`config.mk`:
```
export PLATFORM = ihp-sg13g2
export DESIGN_NAME = mem_req_arbiter_flat
export DESIGN_NICKNAME = d
export VERILOG_FILES = /design/src/rtl/mem_req_arbiter_if.sv /design/src/rtl/mem_req_arbiter.sv /design/src/flat_wrapper.sv
export SDC_FILE = /design/constraint.sdc
export NUM_CORES = 1
export LEC_CHECK = 0
export ABC_AREA = 1
export BUFFER_PORTS_ARGS = -buffer_cell sg13g2_buf_2
export CAP_MARGIN = 20
export CORE_ASPECT_RATIO = 1.4
export CORE_UTILIZATION = 29
export DETAILED_ROUTE_END_ITERATION = 7
export PLACE_DENSITY = 0.79
export SLEW_MARGIN = 25
export SYNTH_ARGS = -nofsm -noshare
export SYNTH_HDL_FRONTEND = slang
export SYNTH_SLANG_ARGS = --single-unit
```
`constraint.sdc`:
```
create_clock -name CLK -period 0.8 [get_ports CLK]
set_input_delay 0.16 -clock CLK [delete_from_list [all_inputs] [get_ports CLK]]
set_output_delay 0.16 -clock CLK [all_outputs]
set_load 0.03 [all_outputs]
```
`src/rtl/mem_req_arbiter_if.sv`:
```
// Request/RAM bundle between the datapath requesters, the memory arbiter and the RAM port.
// The arbiter connects through the slave modport; the requesters and RAM side use master.
interface mem_req_arbiter_if;
  logic        iREN;
  logic [31:0] iaddr;
  logic        dREN;
  logic        dWEN;
  logic [31:0] daddr;
  logic [31:0] dstore;
  logic        ram_ready;
  logic [31:0] ramload;
  logic        ramREN;
  logic        ramWEN;
  logic [31:0] ramaddr;
  logic [31:0] ramstore;
  logic        iwait;
  logic        dwait;
  logic [31:0] iload;
  logic [31:0] dload;

  modport slave (
    input  iREN, iaddr, dREN, dWEN, daddr, dstore, ram_ready, ramload,
    output ramREN, ramWEN, ramaddr, ramstore, iwait, dwait, iload, dload
  );

  modport master (
    output iREN, iaddr, dREN, dWEN, daddr, dstore, ram_ready, ramload,
    input  ramREN, ramWEN, ramaddr, ramstore, iwait, dwait, iload, dload
  );
endinterface

```
`src/rtl/mem_req_arbiter.sv`:
```
// Serialises instruction-fetch and data requests onto one RAM port. Data has priority, and a
// starvation counter forces one fetch after STARVE_LIMIT data grants while a fetch is pending.
module mem_req_arbiter #(
  parameter int STARVE_LIMIT = 4
) (
  input logic               CLK,
  input logic               nRST,
  mem_req_arbiter_if.slave  bus
);

  typedef enum logic [1:0] {
    IDLE = 2'd0,
    IGNT = 2'd1,
    DGNT = 2'd2
  } state_t;

  localparam logic [3:0] LIMIT_C = 4'(STARVE_LIMIT);

  state_t     state_r;
  logic [3:0] starve_r;
  logic       dReq_s;
  logic       iDone_s;
  logic       dDone_s;
  logic       dataWins_s;

  assign dReq_s     = bus.dREN | bus.dWEN;
  assign iDone_s    = (state_r == IGNT) & bus.ram_ready;
  assign dDone_s    = (state_r == DGNT) & bus.ram_ready & dReq_s;
  assign dataWins_s = dReq_s & (~bus.iREN | (starve_r < LIMIT_C));

  // Grant state machine and starvation counter; every grant returns through IDLE.
  always_ff @(posedge CLK or negedge nRST) begin
    if (!nRST) begin
      state_r  <= IDLE;
      starve_r <= 4'd0;
    end else begin
      case (state_r)
        IDLE: begin
          if (dataWins_s) begin
            state_r <= DGNT;
          end else if (bus.iREN) begin
            state_r <= IGNT;
          end else begin
            state_r <= IDLE;
          end
        end
        IGNT: begin
          if (bus.ram_ready || !bus.iREN) begin
            state_r <= IDLE;
          end else begin
            state_r <= IGNT;
          end
        end
        DGNT: begin
          if (bus.ram_ready || !dReq_s) begin
            state_r <= IDLE;
          end else begin
            state_r <= DGNT;
          end
        end
        default: begin
          state_r <= IDLE;
        end
      endcase

      // The count only matters while a fetch is waiting, so it restarts whenever none is.
      if (!bus.iREN || iDone_s) begin
        starve_r <= 4'd0;
      end else if (dDone_s && (starve_r != 4'd15)) begin
        starve_r <= starve_r + 4'd1;
      end else begin
        starve_r <= starve_r;
      end
    end
  end

  // RAM strobes and load steering follow the grant state directly.
  always_comb begin
    bus.ramREN   = 1'b0;
    bus.ramWEN   = 1'b0;
    bus.ramaddr  = 32'd0;
    bus.ramstore = 32'd0;
    bus.iload    = 32'd0;
    bus.dload    = 32'd0;
    case (state_r)
      IGNT: begin
        bus.ramREN  = 1'b1;
        bus.ramaddr = bus.iaddr;
        bus.iload   = bus.ramload;
      end
      DGNT: begin
        bus.ramaddr = bus.daddr;
        if (bus.dWEN) begin
          bus.ramWEN   = 1'b1;
          bus.ramstore = bus.dstore;
        end else begin
          bus.ramREN = 1'b1;
          bus.dload  = bus.ramload;
        end
      end
      default: begin
        bus.ramREN = 1'b0;
      end
    endcase
  end

  assign bus.iwait = bus.iREN & ~iDone_s;
  assign bus.dwait = dReq_s & ~((state_r == DGNT) & bus.ram_ready);

endmodule

```
`src/flat_wrapper.sv`:
```
// flat-port wrapper written by rule: the top's interface ports become plain ports
module mem_req_arbiter_flat 
#(
  parameter int STARVE_LIMIT = 4
)
  (CLK, nRST, bus_iREN, bus_iaddr, bus_dREN, bus_dWEN, bus_daddr, bus_dstore, bus_ram_ready, bus_ramload, bus_ramREN, bus_ramWEN, bus_ramaddr, bus_ramstore, bus_iwait, bus_dwait, bus_iload, bus_dload);
  mem_req_arbiter_if bus_i ();
  input logic CLK;
  input logic nRST;
  input wire logic [$bits(bus_i.iREN)-1:0] bus_iREN;
  input wire logic [$bits(bus_i.iaddr)-1:0] bus_iaddr;
  input wire logic [$bits(bus_i.dREN)-1:0] bus_dREN;
  input wire logic [$bits(bus_i.dWEN)-1:0] bus_dWEN;
  input wire logic [$bits(bus_i.daddr)-1:0] bus_daddr;
  input wire logic [$bits(bus_i.dstore)-1:0] bus_dstore;
  input wire logic [$bits(bus_i.ram_ready)-1:0] bus_ram_ready;
  input wire logic [$bits(bus_i.ramload)-1:0] bus_ramload;
  output wire logic [$bits(bus_i.ramREN)-1:0] bus_ramREN;
  output wire logic [$bits(bus_i.ramWEN)-1:0] bus_ramWEN;
  output wire logic [$bits(bus_i.ramaddr)-1:0] bus_ramaddr;
  output wire logic [$bits(bus_i.ramstore)-1:0] bus_ramstore;
  output wire logic [$bits(bus_i.iwait)-1:0] bus_iwait;
  output wire logic [$bits(bus_i.dwait)-1:0] bus_dwait;
  output wire logic [$bits(bus_i.iload)-1:0] bus_iload;
  output wire logic [$bits(bus_i.dload)-1:0] bus_dload;
  assign bus_i.iREN = bus_iREN;
  assign bus_i.iaddr = bus_iaddr;
  assign bus_i.dREN = bus_dREN;
  assign bus_i.dWEN = bus_dWEN;
  assign bus_i.daddr = bus_daddr;
  assign bus_i.dstore = bus_dstore;
  assign bus_i.ram_ready = bus_ram_ready;
  assign bus_i.ramload = bus_ramload;
  assign bus_ramREN = bus_i.ramREN;
  assign bus_ramWEN = bus_i.ramWEN;
  assign bus_ramaddr = bus_i.ramaddr;
  assign bus_ramstore = bus_i.ramstore;
  assign bus_iwait = bus_i.iwait;
  assign bus_dwait = bus_i.dwait;
  assign bus_iload = bus_i.iload;
  assign bus_dload = bus_i.dload;
  mem_req_arbiter #(.STARVE_LIMIT(STARVE_LIMIT)) u_core (.CLK(CLK), .nRST(nRST), .bus(bus_i));
endmodule
```
Yosys cells after proc, flatten, opt, wreduce, memory -nomap -nowiden --
Index checks and enable logic that the tools add are counted.
Cells by class: add/sub/neg operators 1, $lt $le $gt $ge 1, eq/ne operators 3, mux-type cells 17, bitwise logic cells 11, reduce and logical (&&, ||, !) cells 8
Operator list (count):
- 2-to-1 mux 32 bit | 5
- case mux 32 bit (2 select lines) | 1
- 2-to-1 mux 4 bit | 2
- AND 1 bit | 6
- case mux 2 bit (3 select lines) | 1
- 2-to-1 mux 1 bit | 5
- adder 4 x 1 -> 4 bit (second input constant) | 1
- less-than comparator 4 x 3 -> 1 bit (second input constant) | 1
- 2-to-1 mux 2 bit | 2
- inequality test 4 bit (second input constant) | 1
- logical OR 1 bit | 3
- inverter 1 bit | 3
- equality test 2 x 1 -> 1 bit (second input constant) | 1
- equality test 2 bit (second input constant) | 1
- logical NOT 1 bit | 2
- logical NOT 2 bit | 1
- OR 1 bit | 2
- case mux 1 bit (2 select lines) | 1
- nonzero test 2 bit | 1
- logical AND 1 bit | 1
Storage, ports and cells: register bits 6, input port bits 134, output and inout port bits 132, word-level logic and storage cells 43

Logic depth before layout (Yosys ltp) --
Gate-level depths: netlist of the first run.
depth after elaboration 6, gate-level depth with buffers 8, gate-level depth less buffers 7

Worst setup path after synthesis of the first run --
Ideal clock, no wire load.
path type register -> output, from register u_core.state_r[1], to output port bus_ramstore[10], arrival time 0.838 ns, data required time 0.640 ns, path slack -0.198 ns, stages on the path, launching flop included 9, path buffers 2, path through dfrbpq_1 inv_2 nor2_2 buf_8 inv_2 nor2_2 inv_4 buf_8 nor2b_2
Between the ends: word-level cells in the longest chain between the ends 2
Ends and longest elaborated chain:
- start, declared | RTL line mem_req_arbiter.sv:19 | state_t state_r;
- start signal, assigned | RTL line mem_req_arbiter.sv:34 | state_r <= IDLE;
- start signal, assigned | RTL line mem_req_arbiter.sv:40 | state_r <= DGNT;
- start signal, assigned | RTL line mem_req_arbiter.sv:42 | state_r <= IGNT;
- equality test 2 bit | RTL line mem_req_arbiter.sv:85 | case (state_r)
- 2-to-1 mux 32 bit | RTL line mem_req_arbiter.sv:85
- end, declared | RTL line flat_wrapper.sv:21 | output wire logic [$bits(bus_i.ramstore)-1:0] bus_ramstore;
No other way between the ends.

Worst setup path after layout of the first run --
from register u_core.state_r[1], to output port bus_ramstore[2]
Same word-level chain as after synthesis.

==> results of run 1 <==
-- power groups by stage --
stage | registers (mW) | logic [mW] | clock network (mW)
3_5_place_dp | 0.487 | 3.09 | 0
6_report | 0.483 | 4.76 | 0.240
3_3_place_gp | 0.485 | 3.03 | 0
5_1_grt | 0.485 | 4.95 | 0.263
4_1_cts | 0.483 | 3.62 | 0.235
2_1_floorplan | 0.488 | 1.82 | 0
-- Yosys cell counts --
cell type and number:
sg13g2_inv_1 73, sg13g2_nor2_1 69, sg13g2_nand2_1 46, sg13g2_o21ai_1 35
sg13g2_nor2b_2 31, sg13g2_buf_2 6, sg13g2_buf_4 6, sg13g2_dfrbpq_1 6
sg13g2_a21oi_1 5, sg13g2_nand3_1 5, sg13g2_buf_8 4, sg13g2_nor2_2 3
sg13g2_inv_2 2, sg13g2_nor2b_1 2, sg13g2_a21oi_2 1, sg13g2_buf_1 1
sg13g2_inv_4 1, sg13g2_nand2_2 1, sg13g2_xnor2_1 1
-- kinds of logic after synthesis --
group | share of synthesized area [%]
AO/OA/AOI/OAI | 14.0
buffers and inverters | 24.8
XOR/XNOR | 0.540
flip-flops | 10.9
AND/OR/NAND/NOR | 49.7
-- flip-flops by register name (all words and copies together) (netlist names) --
signal	count
u_core.starve_r	4
u_core.state_r	2
-- layer usage --
layer	global-route usage, %	vias to the layer above	routed length, µm
Metal5	0	-	0
Metal4	0	0	1390
Metal1	-	1499	-
Metal2	38.7	1498	11000
Metal3	16.3	190	6590
-- worst min-delay path by stage --
| stage | start | endpoint | slack (ns) | depth (start not counted) |
|---|---|---|---|---|
| 2_1_floorplan | nRST | u_core.starve_r[0] | 0.26 | 0 |
| 3_3_place_gp | u_core.starve_r[2] | u_core.starve_r[2] | 0.30 | 2 |
| 3_5_place_dp | u_core.starve_r[2] | u_core.starve_r[2] | 0.31 | 2 |
| 4_1_cts | bus_iREN | u_core.state_r[0] | 0.20 | 3 |
| 5_1_grt | bus_iREN | u_core.state_r[0] | 0.22 | 3 |
| 6_report | bus_iREN | u_core.state_r[0] | 0.21 | 3 |
-- per-stage QoR --
step / power, mW / util, % / area (µm²) / std cells / worst slack [ns]
2_1_floorplan: 2.31 / - / 2990 / 298 / -0.190
3_3_place_gp: 3.51 / 65.6 / 5800 / 595 / -0.176
3_5_place_dp: 3.58 / 65.6 / 5800 / 595 / -0.227
4_1_cts: 4.34 / 76.0 / 6720 / 605 / -0.364
5_1_grt: 5.70 / 86.5 / 7640 / 615 / -0.500
6_report: 5.49 / 86.5 / 7640 / 615 / -0.452
-- worst max-delay path: cells and delay by family (launching register included) --
family	cells	cell delay (ns)
buffers and inverters	7	0.50
and+or+nand+nor	3	0.24
DFF	1	0.19
-- cell type report --
| class | count | area (µm²) | area share [%] |
|---|---|---|---|
| Timing Repair Buffer | 330 | 4800 | 62.7 |
| Multi-Input combinational cell | 199 | 2070 | 27.1 |
| Inverter | 76 | 426 | 5.58 |
| Sequential cell | 6 | 298 | 3.89 |
| Clock buffer | 4 | 50.8 | 0.665 |
-- what timing repair did --
action                     CTS  global route
hold buffers                 0             0
setup buffers                7            11
pin swaps                    6            13
setup endpoints to repair  137           138
resized for setup          131           100
==> qor.yml, run 1 <==
status: "finished, violations left"
violations_in_the_final_reports: "negative setup slack"
cts.path.max_buffers: 2
commonest_non_fill_non_tap_cell_in_the_layout: "sg13g2_buf_2"
worst_path_clk_slew_ns: 0.03
switching_share_pct: 43.2
synth.top_cell.area_share_pct: 18.6
r2r_start: "u_core.state_r[1]"
rsz_0062_raised_after_global_routing: "true"
fmax_mhz: 799
final_min_period_over_clock_period_pct: 156
finalSetupViolations: 138
finClkSkew_ns: 0.00467
p_int_mw: 3.12
postSynthRegisterBits: 6
grt_pass1_vias: 2876
first_iter_violations: 251
final-hold-violation-count: 0
antenna_nets_post_route: 0
grt_start_max_net_pins: 9
final.fill_count: 271
wire_length_of_the_first_global_routing_pass_mm: 24.1
routed-via-count: 3187
combPwrFrac_pct: 86.8
synth_seq_area_share_pct: 10.9
cells_traversed_along_the_worst_timing_path: "inv_2, nor2_2, buf_2, inv_4, nor2_2, inv_4, buf_16, buf_16, nor2b_2, buf_8"
tritoncts_num_sinks: 6
max-vdd-ir-drop_uv: 11600
yosysTopAreaCell: "sg13g2_nor2_1"
critPathLaunch: "u_core.state_r[1]"
max-cap-violations: 0
clock_tree_from_tritoncts: "done"
leakagePower_nw: 207
worstSetupEndpointType: "primary output"
post_route_cells_drive_above_1_share_pct: 73.0
routed_wire_length_per_instance_um: 30.9
numCtsBuffers: 3
boundaryPins: 266
finalMaxSlewViolations: 0
clock_power_share_pct: 4.4
power_frac_seq_pct: 8.8
ctsHtreeMaxLevel: 1
synth_area_leaders: "sg13g2_nor2_1 (19%), sg13g2_inv_1 (15%), sg13g2_nor2b_2 (15%)"
floorplan.core_area_um2: 8840
timing.critical_path.to: "bus_ramstore[2]"
final_net_count: 750
start_util_pct: 30.4
routed_wl_mm: 19.0
fp.dieArea_um2: 17300
mappedNetlistArea_um2: 2690
critical_path.max_fanout: 6
rr_worst_depth: 8
taps: 0
netlist_instances: 298
gr-total-overflow: 0
core.rowCount: 29
holdCritPathClass: "in -> reg"
buffer_ports.inserted: 265
stage_delay_of_the_slowest_cell_on_the_critical_path_ns: 0.19
finalWeightedCongestion: 0.624
vias_per_cell: 5.18
critical_path_class: "reg -> out"
p_switching_mw: 2.37
initial_antenna_violation_count: 0
critical-path-slowest-cell: "sg13g2_dfrbpq_2"
die_h_um: 149
cts_root_buf: "sg13g2_buf_4"
r2r-end: "u_core.starve_r[1]"
worstMarginPinSlew_ns: 0.151
post-route-min-period_ns: 1.25
route.detailed.drc: 0
floorplan.die.width_um: 116
number_of_max_fanout_violations_in_the_final_report: 0
timing.reg2reg.setup_slack_ns: -0.18
most-common-layout-cells: "sg13g2_buf_2 (184), sg13g2_buf_8 (82), sg13g2_inv_1 (73)"
syn-mean-instance-area_um2: 9.02
gr-usage-all-layers_pct: 12.9
yosys_warnings: 1
startpoint_type: "register"
drt_first_pass_iters: 4
relSlewSlack_pct: 94.0
fin_tns_setup_ns: -47.46
worstPathRequired_ns: 0.64
dp_hpwl_mm: 12.9
worst_hold_slack_ns: 0.212
netlist-cell-type-count: 19
cp_data_arrival_time_ns: 1.09
area_growth_syn_to_layout_pct: 184
antennaDiodeCount: 0
clkLatencyLatePin_ns: 0.16
synth_nets: 432
total_power_density_per_cell_area_nw_per_um2: 718
post-route-worst-setup-slack_ns: -0.452
No activity file was read; power rests on OpenSTA's default activity.
==> inputs of run 2 (changes only) <==
--- a/config.mk
+++ b/config.mk
@@ -12,6 +12,7 @@
 export CORE_UTILIZATION = 29
 export DETAILED_ROUTE_END_ITERATION = 7
 export PLACE_DENSITY = 0.79
+export SETUP_SLACK_MARGIN = 0.02
 export SLEW_MARGIN = 25
 export SYNTH_ARGS = -nofsm -noshare
 export SYNTH_HDL_FRONTEND = slang
==> qor.yml, run 2 (same netlist as run 1, synthesis figures left out) <==
numPlacedInstances: 595
worst_path_clk_slew_ns: 0.03
routed_wire_length_per_instance_um: 31.9
worstPathRequired_ns: 0.64
reg.largest.list: "u_core.starve_r x4, u_core.state_r x2"
registers.top_by_ff_count: "u_core.starve_r"
worstSetupEndpointType: "primary output"
buffer_ports.inserted: 265
drt_first_pass_iters: 5
startpoint_type: "register"
fp.dieArea_um2: 17300
post-route-util_pct: 90.6
antennaDiodeCount: 0
leakagePower_nw: 202
cts_root_buf: "sg13g2_buf_4"
post-route-min-period_ns: 1.24
start_util_pct: 30.4
initial_antenna_violation_count: 0
grt_start_max_net_pins: 9
final.fill_count: 230
max-cap-violations: 0
tritoncts_num_sinks: 6
routed_wl_mm: 19.8
grt_pass1_vias: 2923
finalMaxSlewViolations: 0
route.detailed.drc: 0
stage_delay_of_the_slowest_cell_on_the_critical_path_ns: 0.20
first_iter_violations: 313
flip_flop_count_of_the_largest_register_all_copies_and_words_added: 4
fin_tns_setup_ns: -49.83
worst_hold_slack_ns: 0.210
critical_path.max_fanout: 6
finClkSkew_ns: 0.00289
numCtsBuffers: 3
final-hold-violation-count: 0
cts.path.max_buffers: 2
final_min_period_over_clock_period_pct: 155
commonest_non_fill_non_tap_cell_in_the_layout: "sg13g2_buf_2"
post-route-worst-setup-slack_ns: -0.441
critical-path-top-delay-family: "buffers and inverters"
vias_per_cell: 5.30
post-layout-total-power_mw: 5.28
area_growth_syn_to_layout_pct: 198
floorplan.die.width_um: 116
number_of_max_fanout_violations_in_the_final_report: 0
cts_hold_buffers: 0
taps: 0
ctsHtreeMaxLevel: 1
holdCritPathClass: "in -> reg"
violations_in_the_final_reports: "negative setup slack"
post_route_cells_drive_above_1_share_pct: 69.6
area.sequential_um2: 298
dp_hpwl_mm: 12.7
clock_tree_from_tritoncts: "done"
wire_length_of_the_first_global_routing_pass_mm: 24.3
cells_traversed_along_the_worst_timing_path: "inv_4, buf_2, nand2_2, buf_8, buf_16, o21ai_1, buf_2"
antenna_nets_post_route: 0
rsz_0062_raised_after_global_routing: "true"
final_net_count: 756
cp_data_arrival_time_ns: 1.08
detailed_place.area_um2: 5680
status: "finished, violations left"
critical_path_class: "reg -> out"
die_h_um: 149
most_prevalent_standard_cell_on_the_critical_path: "sg13g2_buf_2"
instances_no_fill: 621
core.rowCount: 29
clkLatencyLatePin_ns: 0.17
final_area_um2: 8010
post-place-ws_ns: -0.264
worstMarginPinSlew_ns: 0.174
critical-path-slowest-cell: "sg13g2_dfrbpq_2"
crit_buf_inv: 5
max-vdd-ir-drop_uv: 8930
finalSetupViolations: 137
gr-total-overflow: 0
routed-via-count: 3294
relSlewSlack_pct: 93.1
most-common-layout-cells: "sg13g2_buf_2 (175), sg13g2_buf_8 (111), sg13g2_inv_1 (72)"
total_power_density_per_cell_area_nw_per_um2: 659
gr-usage-all-layers_pct: 13.1
multi_input_comb_area_um2: 2000
fmax_mhz: 806
finalWeightedCongestion: 0.644
floorplan.core_area_um2: 8840
boundaryPins: 266
run 2: final cells by class:
cell class	count	share of cell area [%]
Clock buffer	4	0.634
Inverter	76	5.44
Timing Repair Buffer	336	65.3
Sequential cell	6	3.71
Multi-Input combinational cell	199	25.0
run 2: tightest hold or removal path: cells and delay by family:
kind / cells / cell delay [ns]
buffers and inverters: 2 / 0.14
AOI/OAI and AO/OA: 1 / 0.04
run 2: final timing paths:
check	cells past startpoint	slack, ns	to	from
min reg2reg	2	0.32	u_core.starve_r[2]	u_core.starve_r[2]
max	7	-0.44	bus_ramaddr[24]	u_core.state_r[1]
min in group asynchronous	1	0.23	u_core.starve_r[3]	nRST
max in group asynchronous	1	0.54	u_core.state_r[0]	nRST
min	3	0.21	u_core.state_r[0]	bus_iREN
max reg2reg	9	-0.27	u_core.starve_r[1]	u_core.state_r[1]
run 2: metal layers:
metal	global-route usage, %	wire (µm)	share of wire, %	vias up
Metal5	0	48	0.24	-
Metal4	0.476	1450	7.3	4
Metal1	-	-	-	1511
Metal3	16.7	7030	36	222
Metal2	38.4	11300	57	1557
run 2: power breakdown:
group | switching, mW | internal (mW) | total, mW
Clock | 0.0961 | 0.151 | 0.247
Sequential | 0.0219 | 0.466 | 0.488
Combinational | 2.21 | 2.34 | 4.55
Total | 2.33 | 2.96 | 5.28
run 2: what timing repair did:
action                     4_1_cts  5_1_grt
setup endpoints to repair      138      138
cloned                           0        0
pin swaps                        8       22
setup buffers                    8       16
resized for setup              176       91
==> inputs of run 3 (changes only) <==
--- a/config.mk
+++ b/config.mk
@@ -9,6 +9,7 @@
 export BUFFER_PORTS_ARGS = -buffer_cell sg13g2_buf_2
 export CAP_MARGIN = 20
 export CORE_ASPECT_RATIO = 1.4
+export CORE_MARGIN = 20
 export CORE_UTILIZATION = 29
 export DETAILED_ROUTE_END_ITERATION = 7
 export PLACE_DENSITY = 0.79
==> qor.yml, run 3 (same netlist as run 1, synthesis figures left out) <==
status: "finished, violations left"
violations_in_the_final_reports: "negative setup slack"
finClkSkew_ns: 0.000322
most-common-layout-cells: "sg13g2_buf_2 (170), sg13g2_buf_8 (119), sg13g2_inv_1 (72)"
finalWeightedCongestion: 0.654
antennaDiodeCount: 0
flip_flop_count_of_the_largest_register_all_copies_and_words_added: 4
r2r-end: "u_core.starve_r[0]"
critical-path-top-delay-family: "buffers and inverters"
reg.largest.list: "u_core.starve_r x4, u_core.state_r x2"
grt_pass1_vias: 3170
critical_path_class: "reg -> out"
routed_wl_mm: 23.6
cts.path.max_buffers: 2
r2r_start: "u_core.state_r[1]"
grt_start_max_net_pins: 9
fp.dieArea_um2: 18700
final.fill_count: 185
routed-via-count: 3629
final-hold-violation-count: 0
final_min_period_over_clock_period_pct: 163
vias_per_cell: 5.86
boundaryPins: 266
instances_no_fill: 619
worst_path_clk_slew_ns: 0.04
timing.reg2reg.setup_slack_ns: -0.37
rsz_0062_raised_after_global_routing: "true"
die_h_um: 154
fmax_mhz: 766
post-route-min-period_ns: 1.31
start_util_pct: 30.2
cells_traversed_along_the_worst_timing_path: "inv_4, nor2_2, buf_2, buf_8, buf_8, nand2_1, o21ai_1, buf_2"
post_route_cells_drive_above_1_share_pct: 75.0
critical_path.max_fanout: 7
antenna_nets_post_route: 0
clock_tree_from_tritoncts: "done"
area_growth_syn_to_layout_pct: 211
ctsHtreeMaxLevel: 1
relSlewSlack_pct: 92.3
worstSetupEndpointType: "primary output"
crit_buf_inv: 5
taps: 0
buffer_ports.inserted: 265
drt_first_pass_iters: 5
post-place-ws_ns: -0.216
holdCritPathClass: "in -> async"
gr-total-overflow: 0
cp_data_arrival_time_ns: 1.15
clkLatencyLatePin_ns: 0.17
cts_root_buf: "sg13g2_buf_4"
registers.top_by_ff_count: "u_core.starve_r"
dp_hpwl_mm: 13.7
tritoncts_num_sinks: 6
leakagePower_nw: 198
finalMaxSlewViolations: 0
route.detailed.drc: 0
post-route-worst-setup-slack_ns: -0.506
floorplan.die.width_um: 121
max-vdd-ir-drop_uv: 6650
worstMarginPinSlew_ns: 0.192
final_net_count: 754
number_of_max_fanout_violations_in_the_final_report: 0
fin_tns_setup_ns: -55.47
numPlacedInstances: 598
worstPathRequired_ns: 0.64
commonest_non_fill_non_tap_cell_in_the_layout: "sg13g2_buf_2"
numCtsBuffers: 3
routed_wire_length_per_instance_um: 38.1
total_power_density_per_cell_area_nw_per_um2: 672
critical-path-slowest-cell: "sg13g2_dfrbpq_2"
initial_antenna_violation_count: 0
core.rowCount: 29
max-cap-violations: 0
post-layout-total-power_mw: 5.62
rr_worst_depth: 12
finalSetupViolations: 137
gr-usage-all-layers_pct: 14.8
worst_hold_slack_ns: 0.244
stage_delay_of_the_slowest_cell_on_the_critical_path_ns: 0.21
first_iter_violations: 396
floorplan.core_area_um2: 8890
wire_length_of_the_first_global_routing_pass_mm: 28.5
startpoint_type: "register"
-- run 3: cell types whose count changed in the layout (fill, tap and decap cells not counted), sizes merged --
cell	before	now
buf	340	338
-- run 3: area by class of cell --
cell class                      instances  area, µm²  share of cell area, %
Timing Repair Buffer                  334       5460                   65.3
Inverter                               76        443                   5.30
Multi-Input combinational cell        199       2110                   25.2
Clock buffer                            4       50.8                  0.608
Sequential cell                         6        298                   3.56
-- run 3: what timing repair did --
item                                    in CTS  in global routing
endpoints found under the setup margin     136                138
resized for setup                          265                 46
pin swaps                                   16                 18
hold buffers                                 0                  0
setup buffers                               13                 10
-- run 3: worst max path at each step --
| stage | start | end | cells after the start |
|---|---|---|---|
| 2_1_floorplan | u_core.state_r[1] | bus_ramstore[10] | 8 |
| 3_3_place_gp | u_core.state_r[1] | bus_ramaddr[29] | 7 |
| 3_5_place_dp | u_core.state_r[1] | bus_ramaddr[1] | 7 |
| 4_1_cts | u_core.state_r[1] | bus_dload[8] | 7 |
| 5_1_grt | u_core.state_r[1] | bus_ramaddr[5] | 8 |
| 6_report | u_core.state_r[1] | bus_ramaddr[5] | 8 |
-- run 3: through the flow --
step,util (%),area [µm²]
after floorplan,-,2990
after global placement,65.4,5810
after detailed placement,65.4,5810
after CTS,88.2,7840
after global routing,94.0,8360
final,94.0,8360
-- run 3: power by group --
part	switching, mW	internal [mW]
Combinational	2.39	2.48
Sequential	0.0285	0.466
Clock	0.101	0.151
-- run 3: per-layer routing --
metal / part of all wire, % / vias up / global-route usage (%) / wire length (µm)
Metal1: - / 1507 / - / -
Metal2: 51 / 1747 / 42.2 / 12200
Metal3: 34 / 369 / 17.1 / 8140
Metal4: 14 / 6 / 2.93 / 3300
Metal5: 0.064 / - / 0 / 15
